<file path="src/rtl/branch_pkg.sv">
// Shared definitions for the branch predictor: condition op encodings,
// 2-bit saturating counter states and the counter training step.
package branch_pkg;

  typedef enum logic [1:0] {
    BR_EQZ = 2'd0,
    BR_NEZ = 2'd1,
    BR_LTZ = 2'd2,
    BR_GEZ = 2'd3
  } br_op_e;

  localparam logic [1:0] CNT_SNT   = 2'b00;
  localparam logic [1:0] CNT_WNT   = 2'b01;
  localparam logic [1:0] CNT_WT    = 2'b10;
  localparam logic [1:0] CNT_ST    = 2'b11;
  localparam logic [1:0] CNT_RESET = CNT_WNT;

  // One training step: move toward the resolved direction, saturating at both ends.
  function automatic logic [1:0] cnt_next(input logic [1:0] cnt, input logic taken);
    if (taken) return (cnt == CNT_ST)  ? CNT_ST  : cnt + 2'b01;
    else       return (cnt == CNT_SNT) ? CNT_SNT : cnt - 2'b01;
  endfunction

endpackage

</file>
<file path="src/rtl/branch_cond.sv">
// Combinational branch condition evaluator: tests a register operand
// against zero or its sign bit according to the op encoding.
module branch_cond
  import branch_pkg::*;
#(
  parameter int WIDTH = 16
) (
  input  logic [WIDTH-1:0] i_val,
  input  br_op_e           i_op,
  output logic             o_taken
);

  always_comb begin
    o_taken = 1'b0;
    unique case (i_op)
      BR_EQZ: o_taken = (i_val == '0);
      BR_NEZ: o_taken = (i_val != '0);
      BR_LTZ: o_taken = i_val[WIDTH-1];
      BR_GEZ: o_taken = !i_val[WIDTH-1];
      default: o_taken = 1'b0;
    endcase
  end

endmodule

</file>
<file path="src/rtl/branch_predict_unit.sv">
// Untagged table of 2-bit saturating counters: registered lookup for fetch,
// resolve/train from execute with registered mispredict, redirect target and stats.
module branch_predict_unit
  import branch_pkg::*;
#(
  parameter int WIDTH = 16,
  parameter int DEPTH = 64,
  parameter int CNT_W = 16
) (
  input  logic             clk,
  input  logic             rst,
  input  logic             lk_valid,
  input  logic [WIDTH-1:0] lk_pc,
  output logic             pred_valid,
  output logic             pred_taken,
  input  logic             rs_valid,
  input  logic [WIDTH-1:0] rs_pc,
  input  logic [WIDTH-1:0] rs_val,
  input  logic [WIDTH-1:0] rs_imm,
  input  logic [1:0]       rs_op,
  input  logic             rs_pred,
  output logic             mis_valid,
  output logic [WIDTH-1:0] mis_target,
  output logic [CNT_W-1:0] mis_count
);

  localparam int IDX_W = $clog2(DEPTH);

  logic [1:0]       r_table [DEPTH];
  logic [IDX_W-1:0] w_lk_idx;
  logic [IDX_W-1:0] w_rs_idx;
  logic             w_taken;
  logic             w_mispredict;
  logic [WIDTH-1:0] w_target;
  logic             w_unused;

  // PC bits above the index are deliberately dropped; aliasing is accepted.
  assign w_lk_idx = lk_pc[IDX_W-1:0];
  assign w_rs_idx = rs_pc[IDX_W-1:0];
  assign w_unused = ^lk_pc[WIDTH-1:IDX_W];

  branch_cond #(.WIDTH(WIDTH)) u_cond (
    .i_val   (rs_val),
    .i_op    (br_op_e'(rs_op)),
    .o_taken (w_taken)
  );

  assign w_mispredict = w_taken != rs_pred;
  assign w_target     = w_taken ? rs_pc + rs_imm : rs_pc + {{(WIDTH-1){1'b0}}, 1'b1};

  always_ff @(posedge clk) begin
    if (rst) begin
      // NOTE: the table is reset entry by entry because the reset state (weakly
      // not-taken) is architecturally visible; this keeps it in flops, not a RAM macro.
      for (int i = 0; i < DEPTH; i++) r_table[i] <= CNT_RESET;
      pred_valid <= 1'b0;
      pred_taken <= 1'b0;
      mis_valid  <= 1'b0;
      mis_target <= '0;
      mis_count  <= '0;
    end else begin
      pred_valid <= lk_valid;
      // Lookup reads the pre-update entry even when a resolve hits the same index.
      if (lk_valid) pred_taken <= r_table[w_lk_idx][1];

      mis_valid <= rs_valid && w_mispredict;
      if (rs_valid) begin
        mis_target          <= w_target;
        r_table[w_rs_idx]   <= cnt_next(r_table[w_rs_idx], w_taken);
        if (w_mispredict && (mis_count != {CNT_W{1'b1}}))
          mis_count <= mis_count + {{(CNT_W-1){1'b0}}, 1'b1};
      end
    end
  end

endmodule

</file>
<file path="config.mk">
export PLATFORM = asap7
export DESIGN_NAME = branch_predict_unit
export DESIGN_NICKNAME = d
export VERILOG_FILES = /design/src/rtl/branch_pkg.sv /design/src/rtl/branch_cond.sv /design/src/rtl/branch_predict_unit.sv
export SDC_FILE = /design/constraint.sdc
export NUM_CORES = 1
export LEC_CHECK = 0
export BUFFER_PORTS_ARGS = -buffer_cell BUFx4_ASAP7_75t_R
export CAP_MARGIN = 15
export CORE_AREA = 1 1 19 15.6
export CORNER = BC
export CTS_BUF_LIST = BUFx4_ASAP7_75t_R
export DETAILED_ROUTE_END_ITERATION = 6
export DIE_AREA = 0 0 20 16.6
export PLACE_DENSITY = 0.81
export SLEW_MARGIN = 20
export SYNTH_ARGS = -nofsm -noshare
export SYNTH_HDL_FRONTEND = slang
export SYNTH_SLANG_ARGS = --single-unit
</file>
<file path="constraint.sdc">
# times in ps, capacitances in fF
create_clock -name clk -period 620 [get_ports clk]
set_input_delay 31 -clock clk [delete_from_list [all_inputs] [get_ports clk]]
set_output_delay 31 -clock clk [all_outputs]
set_load 10 [all_outputs]
</file>
== Yosys cells after proc, flatten, opt, wreduce, memory -nomap -nowiden ==
Memory sizes are Yosys's and may differ from the RTL's. A register that Yosys moved wholly into a read port is not among the register bits.
Index checks and enable logic that the tools add are counted.

* RAM bits: 128
* Input port bits: 71
* Output and inout port bits: 35
* Memories kept: 1
* Flip-flop bits (word level): 34
* Word-level logic and storage cells: 40

{| class="wikitable"
|+ Memories
! name !! words !! bits a word !! rd ports !! clocked after Yosys merged registers in !! write ports !! line !! text
|-
| r_table || 64 || 2 || 2 || 1 || 64 || branch_predict_unit.sv:29 || <nowiki>logic [1:0] r_table [DEPTH];</nowiki>
|}

* Equal/unequal tests: 6
* $add $sub $neg: 5
* Reductions and logical operators: 9
* Mux-type cells: 15

{| class="wikitable"
|+ Operator list
! kind !! count
|-
| 16-bit by 1-bit adder with 16-bit output, second input constant || 2
|-
| 16-bit adder || 1
|-
| 16-bit zero test || 1
|-
| 16-bit two-way mux || 1
|-
| 16-bit inequality test, second input constant || 1
|-
| 16-bit nonzero test || 1
|-
| 2-bit two-way mux || 6
|-
| 2-bit equality test, second input constant || 3
|-
| 1-bit two-way mux || 6
|-
| 6-bit two-way mux || 1
|-
| 2-bit zero test || 2
|-
| 1-bit one-hot mux with 4 select lines || 1
|-
| 2-bit by 1-bit adder with 2-bit output, second input constant || 1
|-
| 2-bit by 1-bit equality test with 1-bit output, second input constant || 1
|-
| 1-bit logical AND || 2
|-
| 2-bit AND reduction || 1
|-
| 2-bit OR reduction || 1
|-
| 2-bit by 1-bit subtractor with 2-bit output, second input constant || 1
|-
| 1-bit zero test || 1
|-
| 1-bit inequality test || 1
|}

== Longest topological paths before layout ==
Gate-level depths: netlist of the first run.
An unclocked memory read counts as a cell.

* Word-level depth: 7
* Mapped depth: 15
* Depth with buffers taken out: 14

== Cells and area by module ==
From an unflattened synthesis of the first run, not the netlist that was laid out.

* Cells, all modules: 1194
* Area total of the unflattened synthesis: 148.497 um^2

{| class="wikitable"
|+ Modules (own cells, without submodules)
! module !! instances !! cells an instance !! seq. area each (um^2) !! area an instance (um^2)
|-
| branch_predict_unit || 1 || 1186 || 47.531 || 147.622
|-
| branch_cond || 1 || 8 || 0.000 || 0.875
|}

== Worst setup path after synthesis of the first run ==
OpenSTA, ideal clock, no wires.

* Kind: input-to-reg
* Start: in rs_val[8]
* End: reg mis_target[14]
* Buffers on the path: 1
* Stages on the path: 15
* Library setup time: 15.4 ps
* Data arrival time: 362.2 ps
* Path slack: 242.4 ps
* Required time: 604.6 ps
* Cells stage by stage: OR4x1 -> OR3x2 -> OA211x2 -> BUFx3 -> OA31x2 -> FAx1 -> INVx1 -> OA22x2 -> AO22x1 -> AO33x2 -> OA211x2 -> OA21x2 -> AOI21x1 -> OR5x1 -> AND4x1

* Longest elaborated chain between the ends: 3
* Elaborated cells between the ends (all ways): 4
* Classes of those cells: mux: 2; reduce/logical: 2

{| class="wikitable"
|+ Ends and longest elaborated chain
! what !! line !! text
|-
| start: declaration || branch_predict_unit.sv:18 || <nowiki>input logic [WIDTH-1:0] rs_val,</nowiki>
|-
| 16-bit nonzero test or 16-bit zero test (tied branches) || branch_cond.sv:17, branch_cond.sv:16 ||
|-
| 1-bit one-hot mux with 4 select lines * || branch_cond.sv:15 || <nowiki>unique case (i_op)</nowiki>
|-
| 16-bit two-way mux * || branch_predict_unit.sv:49 || <nowiki>assign w_target = w_taken ? rs_pc + rs_imm : rs_pc + {{(WIDTH-1){1'b0}}, 1'b1};</nowiki>
|-
| end signal: assignment || branch_predict_unit.sv:68 || <nowiki>mis_target <= w_target;</nowiki>
|-
| end: declaration || branch_predict_unit.sv:23 || <nowiki>output logic [WIDTH-1:0] mis_target,</nowiki>
|}

Every way passes the cells marked *; elsewhere a longest branch is shown, timed or not.
A chain may end at the register's enable or synchronous reset.

==> impl_metrics.yaml, run 1 <==
critical_path:
  endpoint_kind: "flop"
  crit_fanout: 64
  crit_required_ps: 668
  rrSetupSlack_ps: 295
  worstRegToRegCells: 9
  critPathKind: "in2reg"
  regToRegStartpoint: "r_table[27][0]$_SDFFCE_PN1P_"
  reg2reg_to: "r_table[51][1]$_SDFFCE_PN0P_"
  crit_arrival_ps: 459
  cp-start-kind: "input port"
timing:
  rsz0062_at_grt: "false"
  final_hold_viol_count: 0
  setup_viol: 0
  slew_headroom_pct: 41.1
  slew_viol_final: 0
  timing.final.ws_setup_ps: 209
  period_needed_ps: 411
  worstMarginPinSlew_ps: 189
  setup_tns_ps: 0
  finalClockSkew_ps: 6.60
  clock.fmax_mhz: 2430
  fin_crit_sh_pct: 66.3
routing:
  drt_wl_total_um: 3580
  first_iter_violations: 438
  wl_per_cell_um: 2.53
  antenna_left: 0
  drtPass1Iterations: 6
  drc: 0
  viasPerCell: 8.54
  num_vias: 12112
  dr_wl_m4_um: 552
  wirelength_m2_um: 1360
  dr_wl_m3_um: 1600
pwr:
  power.clock.fraction_pct: 27.4
  total_power_mw: 0.858
  p_per_area_nw_per_um2: 5280
  net-switching-power_mw: 0.284
  p_sw_share_pct: 33.0
  p_int_mw: 0.575
  ir_worst_vdd_mv: 1.62
  pwr-share-seq_pct: 47.5
  power.leakage_nw: 111
  p_comb_share_pct: 25.1
hold_path:
  whs_endpoint: "pred_valid$_SDFF_PP0_"
  hold_class: "in2reg"
  hold_start: "lk_valid"
  holdPathStages: 3
finish:
  nFillCells: 1372
  final_cell_mix: "163 x DFFHQNx1, 147 x INVx1, 141 x OA21x2, 113 x BUFx4, 102 x OR3x1"
  mostFrequentLayoutCell: "DFFHQNx1"
  final_core_util_pct: 63.4
  syn_to_final_growth_pct: 6.84
  diodes: 0
  drive_gt1_share_pct: 38.6
  layout.nets: 1372
clocking:
  cts.sinks: 163
  cts_tree: "done"
  root_buffer: "BUFx4"
  clk_pin_slew_ps: 19
  htreeDepth: 4
  clock_latency_ps: 60
  cts_made_buffers: 17
  clock_path_buffers: 2
  ctsResizeCount: 0
global_routing:
  grt_max_degree: 65
  groute.usage.overall_pct: 12.9
  overflow: 0
  grt_pass1_vias: 10752
  grt_pass1_wl_um: 5540
floorplan:
  dieArea_um2: 332
  io-pin-count: 106
  start_util_pct: 59.4
  fp.dieH_um: 16.6
  core_um2: 257
  die_width_um: 20
  rows: 53
yosys:
  syn_area_um2: 152
  avgSynthCellArea_um2: 0.121
  synth-seq-cells: 163
  synth_fp_nets: 1335
  async_flop_share_pct: 0
  ys_seq_area_share_pct: 31.2
  ys.flop_type: "DFFHQNx1"
  syn_inst: 1263
  ys_warn_count: 1
  synth_cell_types: 41
job:
  maxCapViolCount: 0
placement:
  dp_slack_ps: 162
  gp_congestion: 0.589
  post-dp-hpwl_um: 2370
  port_buffers: 95
outcome:
  status: "completed"
-- cell families after synthesis --
| kind of cell | Yosys count | share of synthesized area, % |
|---|---|---|
| fa+ha+maj | 10 | 0.910 |
| buf+inv | 234 | 8.40 |
| simple gates | 402 | 25.3 |
| flops | 163 | 31.2 |
| compound gates | 429 | 31.5 |
| xor+xnor | 25 | 2.65 |
-- worst max path at each step --
stage	startpoint	endpoint
6_report	rs_pc[0]	r_table[40][1]$_SDFFCE_PN0P_
3_5_place_dp	rs_pc[0]	r_table[44][1]$_SDFFCE_PN0P_
2_1_floorplan	rs_val[8]	mis_target[14]$_SDFFE_PP0P_
3_3_place_gp	rs_pc[0]	r_table[33][1]$_SDFFCE_PN0P_
4_1_cts	rs_pc[0]	r_table[40][1]$_SDFFCE_PN0P_
5_1_grt	rs_pc[0]	r_table[44][1]$_SDFFCE_PN0P_
-- power groups by stage --
stage / sequential, mW / clock [mW] / combinational, mW
5_1_grt: 0.408 / 0.245 / 0.222
3_5_place_dp: 0.424 / 0 / 0.213
2_1_floorplan: 0.423 / 0 / 0.174
3_3_place_gp: 0.424 / 0 / 0.211
6_report: 0.407 / 0.236 / 0.215
4_1_cts: 0.408 / 0.234 / 0.214
-- per-layer routing --
metal | global-route usage (%) | up-vias | part of all wire (%)
M7 | 0 | - | 0
M6 | 0 | 0 | 0.25
M5 | 2.21 | 7 | 1.8
M4 | 4.00 | 92 | 15
M3 | 24.0 | 962 | 45
M2 | 32.8 | 6530 | 38
M1 | - | 4521 | -
-- layout make-up --
| class | instances | area, um2 | area share, % |
|---|---|---|---|
| clock inverter | 14 | 1.30 | 0.798 |
| inverter | 148 | 6.49 | 3.99 |
| tap | 106 | 3.09 | 1.90 |
| multi-input combinational | 866 | 92.0 | 56.5 |
| clock buffer | 18 | 1.84 | 1.13 |
| sequential | 163 | 47.5 | 29.2 |
| timing repair buffer | 104 | 10.5 | 6.44 |
-- stage by stage --
| step | hold slack (ps) | instances | cell area [um2] |
|---|---|---|---|
| floorplan | 32.0 | 1263 | 152 |
| finish | 4.53 | 1419 | 163 |
| CTS | 2.58 | 1419 | 163 |
| global route | 0.910 | 1419 | 163 |
| global placement | 42.1 | 1383 | 159 |
| detailed placement | 41.2 | 1383 | 159 |
-- registers in the layout, indices dropped and copies added (netlist names) --
signal / cells
mis_count: 16
mis_target: 16
mis_valid: 1
pred_taken: 1
pred_valid: 1
r_table: 128
-- what timing repair did --
action / CTS / global route
hold buffers: 4 / 0
hold endpoints to repair: 6 / 0
setup buffers: 0 / 0
endpoints found under the setup margin: 0 / 0
-- worst max-delay path, cell delays in order --
cell,delay [ps]
BUFx4,36
INVx1,11
BUFx3,27
OR3x1,70
OA22x2,36
OA211x2,27
AO21x1,19
AND5x1,21
NAND2x1,15
MAJx2,92
OA21x2,37
-- Yosys cell counts, drive strengths merged (10+ instances only) --
library cell    n  area share [%]
DFFHQN        163              31
INV           148             4.3
OA21          141             9.5
OR3           103             5.9
AO21          100             5.7
BUF            86             4.1
AND2           64             3.7
AND3           55             3.2
OA211          54             4.1
OAI21          54             4.1
NAND2          41             2.4
OR2            36             2.1
NAND3          35             3.7
NOR2           27             1.6
AND4           20             1.3
OA22           20             1.9
XNOR2          15             1.6
OR4            14            0.94
AOI211         11             1.3
OA222          10             1.1
XOR2           10             1.1
(Power assumes the default switching activity.)
==> run 2, diff against run 1 <==
==> constraint.sdc (replaced) <==
# times in ps, capacitances in fF
create_clock -name clk -period 415 [get_ports clk]
set_input_delay 20.75 -clock clk [delete_from_list [all_inputs] [get_ports clk]]
set_output_delay 20.75 -clock clk [all_outputs]
set_load 10 [all_outputs]
==> run 2 against run 1 <==
First-iteration DRC count rose by 0.91%. Worst hold slack improved by 0.75 ps. Critical endpoint is now mis_target[14]$_SDFFE_PP0P_. Largest power group unchanged. Register-to-register slack got worse by 160 ps. Sequential share of layout area fell by 0.30 points. Flip-flop and latch count did not move. Count of clock-buffer cells in the layout did not move. Wire length barely moved. Clock skew fell by 1.7 ps.
==> impl_metrics.yaml, run 2 (synthesis results as in run 1) <==
finish:
  mostFrequentLayoutCell: "DFFHQNx1"
  drive_gt1_share_pct: 39.3
  largest-register: "r_table"
  largest_reg_flops: 128
  final_core_util_pct: 64.1
  syn_to_final_growth_pct: 7.94
  final_cell_mix: "163 x DFFHQNx1, 147 x INVx1, 141 x OA21x2, 113 x BUFx4, 102 x OR3x1"
  diodes: 0
  reg_top3: "r_table: 128 flops, mis_count: 16 flops, mis_target: 16 flops"
  layout.nets: 1387
  nFillCells: 1390
critical_path:
  crit_required_ps: 462
  cp_slowest_cell: "OR3x2"
  path_buf_inv: 2
  worst_path_largest_cell_delay_ps: 35
  crit_fanout: 8
  endpoint_kind: "flop"
  crit_arrival_ps: 385
  critPathKind: "in2reg"
  crit_path_cell_trace: "BUFx4 -> OR4x1 -> OR3x2 -> OA211x2 -> OA31x2 -> FAx1 -> INVx1 -> OA22x2 -> AO22x1 -> AO33x2 -> OA211x2 -> OA21x2 -> AOI21x1 -> OR5x1 -> AND4x1"
  path_common_cell: "OA211x2"
  crit_family: "compound AO/OA/AOI/OAI gates"
  cp-start-kind: "input port"
floorplan:
  core_um2: 257
  dieArea_um2: 332
  die_width_um: 20
  start_util_pct: 59.4
  io-pin-count: 106
  fp.dieH_um: 16.6
  rows: 53
clocking:
  cts_setup_buffers: 0
  clk_pin_slew_ps: 22
  cts_made_buffers: 17
  clock_latency_ps: 58
  cts_tree: "done"
  ctsHoldBuffers: 7
  root_buffer: "BUFx4"
  clock_path_buffers: 2
  htreeDepth: 4
  cts.sinks: 163
  ctsResizeCount: 0
placement:
  post-dp-hpwl_um: 2450
  gp_congestion: 0.594
  port_buffers: 95
pwr:
  ir_worst_vdd_mv: 3.27
  p_comb_share_pct: 25.5
  power.leakage_nw: 112
  power.clock.fraction_pct: 27.2
  p_sw_share_pct: 32.9
  p_per_area_nw_per_um2: 7830
  total_power_mw: 1.29
  p_int_mw: 0.863
  pwr-share-seq_pct: 47.3
  net-switching-power_mw: 0.424
timing:
  rsz0062_at_grt: "false"
  fin_crit_sh_pct: 81.3
  setup_viol: 0
  final_hold_viol_count: 0
  period_needed_ps: 337
  slew_viol_final: 0
  worstMarginPinSlew_ps: 192
  finalClockSkew_ps: 4.88
  clock.fmax_mhz: 2960
  slew_headroom_pct: 39.9
  setup_tns_ps: 0
routing:
  num_vias: 12032
  wirelength_m2_um: 1370
  drtPass1Iterations: 4
  drt_wl_total_um: 3590
  wl_per_cell_um: 2.50
  dr_wl_m3_um: 1600
  viasPerCell: 8.39
  first_iter_violations: 442
  drc: 0
  antenna_left: 0
  dr_wl_m4_um: 546
global_routing:
  grt_pass1_vias: 10705
  grt_pass1_wl_um: 5550
  grt_max_degree: 92
  overflow: 0
  groute.usage.overall_pct: 12.9
outcome:
  status: "completed"
hold_path:
  hold_class: "in2reg"
job:
  maxCapViolCount: 0
[run 2: cell count changes in the layout (fill, tap and decap cells not counted)]
cell	previous run	this run
INVx2	6	9
INVx5	2	0
BUFx2	4	7
BUFx3	4	12
BUFx6f	1	5
INVx3	5	1
INVx4	0	2
CKINVDCx5p33	1	2
[run 2: path summary, 6_finish.rpt]
kind                                 from                           end  slack (ps)  cells past startpoint
max                            rs_val[14]   mis_target[14]$_SDFFE_PP0P_          78                     15
min                             rs_pc[15]   mis_target[15]$_SDFFE_PP0P_           5                      4
max reg2reg  r_table[31][0]$_SDFFCE_PN1P_  r_table[54][0]$_SDFFCE_PN1P_         136                     10
min reg2reg    mis_target[0]$_SDFFE_PP0P_    mis_target[0]$_SDFFE_PP0P_          43                      1
[run 2: per-layer routing]
metal | global-route usage (%) | vias up | share of wire (%)
M1 | - | 4551 | -
M2 | 33.2 | 6391 | 38
M3 | 23.4 | 995 | 45
M4 | 4.41 | 91 | 15
M5 | 2.05 | 2 | 1.8
M6 | 0 | 2 | 0
M7 | 0 | - | 0.084
[run 2: stage by stage]
stage	cell area (um2)	cells	hold slack [ps]	setup WS, ps
final	164	1434	5.28	77.7
after global routing	164	1434	2.71	71.9
after CTS	164	1434	2.69	82.9
after detailed placement	161	1395	39.8	19.8
after global placement	161	1395	39.5	23.4
after floorplan	152	1263	21.8	47.6
[run 2: tightest hold or removal path, cell delays in order]
cell	delay (ps)
BUFx4	15
XOR2x2	16
AND2x2	14
AOI211x1	12
[run 2: cell type report]
class,instances,area [um2],area share (%)
Clock buffer,18,1.84,1.12
Timing Repair Buffer,119,12.0,7.29
Tap cell,106,3.09,1.88
Clock inverter,14,1.47,0.896
Inverter,148,6.49,3.95
Sequential cell,163,47.5,28.9
Multi-Input combinational cell,866,92.0,55.9
[run 2: power by group through the flow]
stage | Sequential (mW) | Combinational [mW] | Clock, mW
floorplan | 0.632 | 0.260 | 0
global route | 0.609 | 0.338 | 0.366
detailed placement | 0.633 | 0.323 | 0
global placement | 0.633 | 0.321 | 0
finish | 0.609 | 0.328 | 0.350
CTS | 0.609 | 0.325 | 0.348
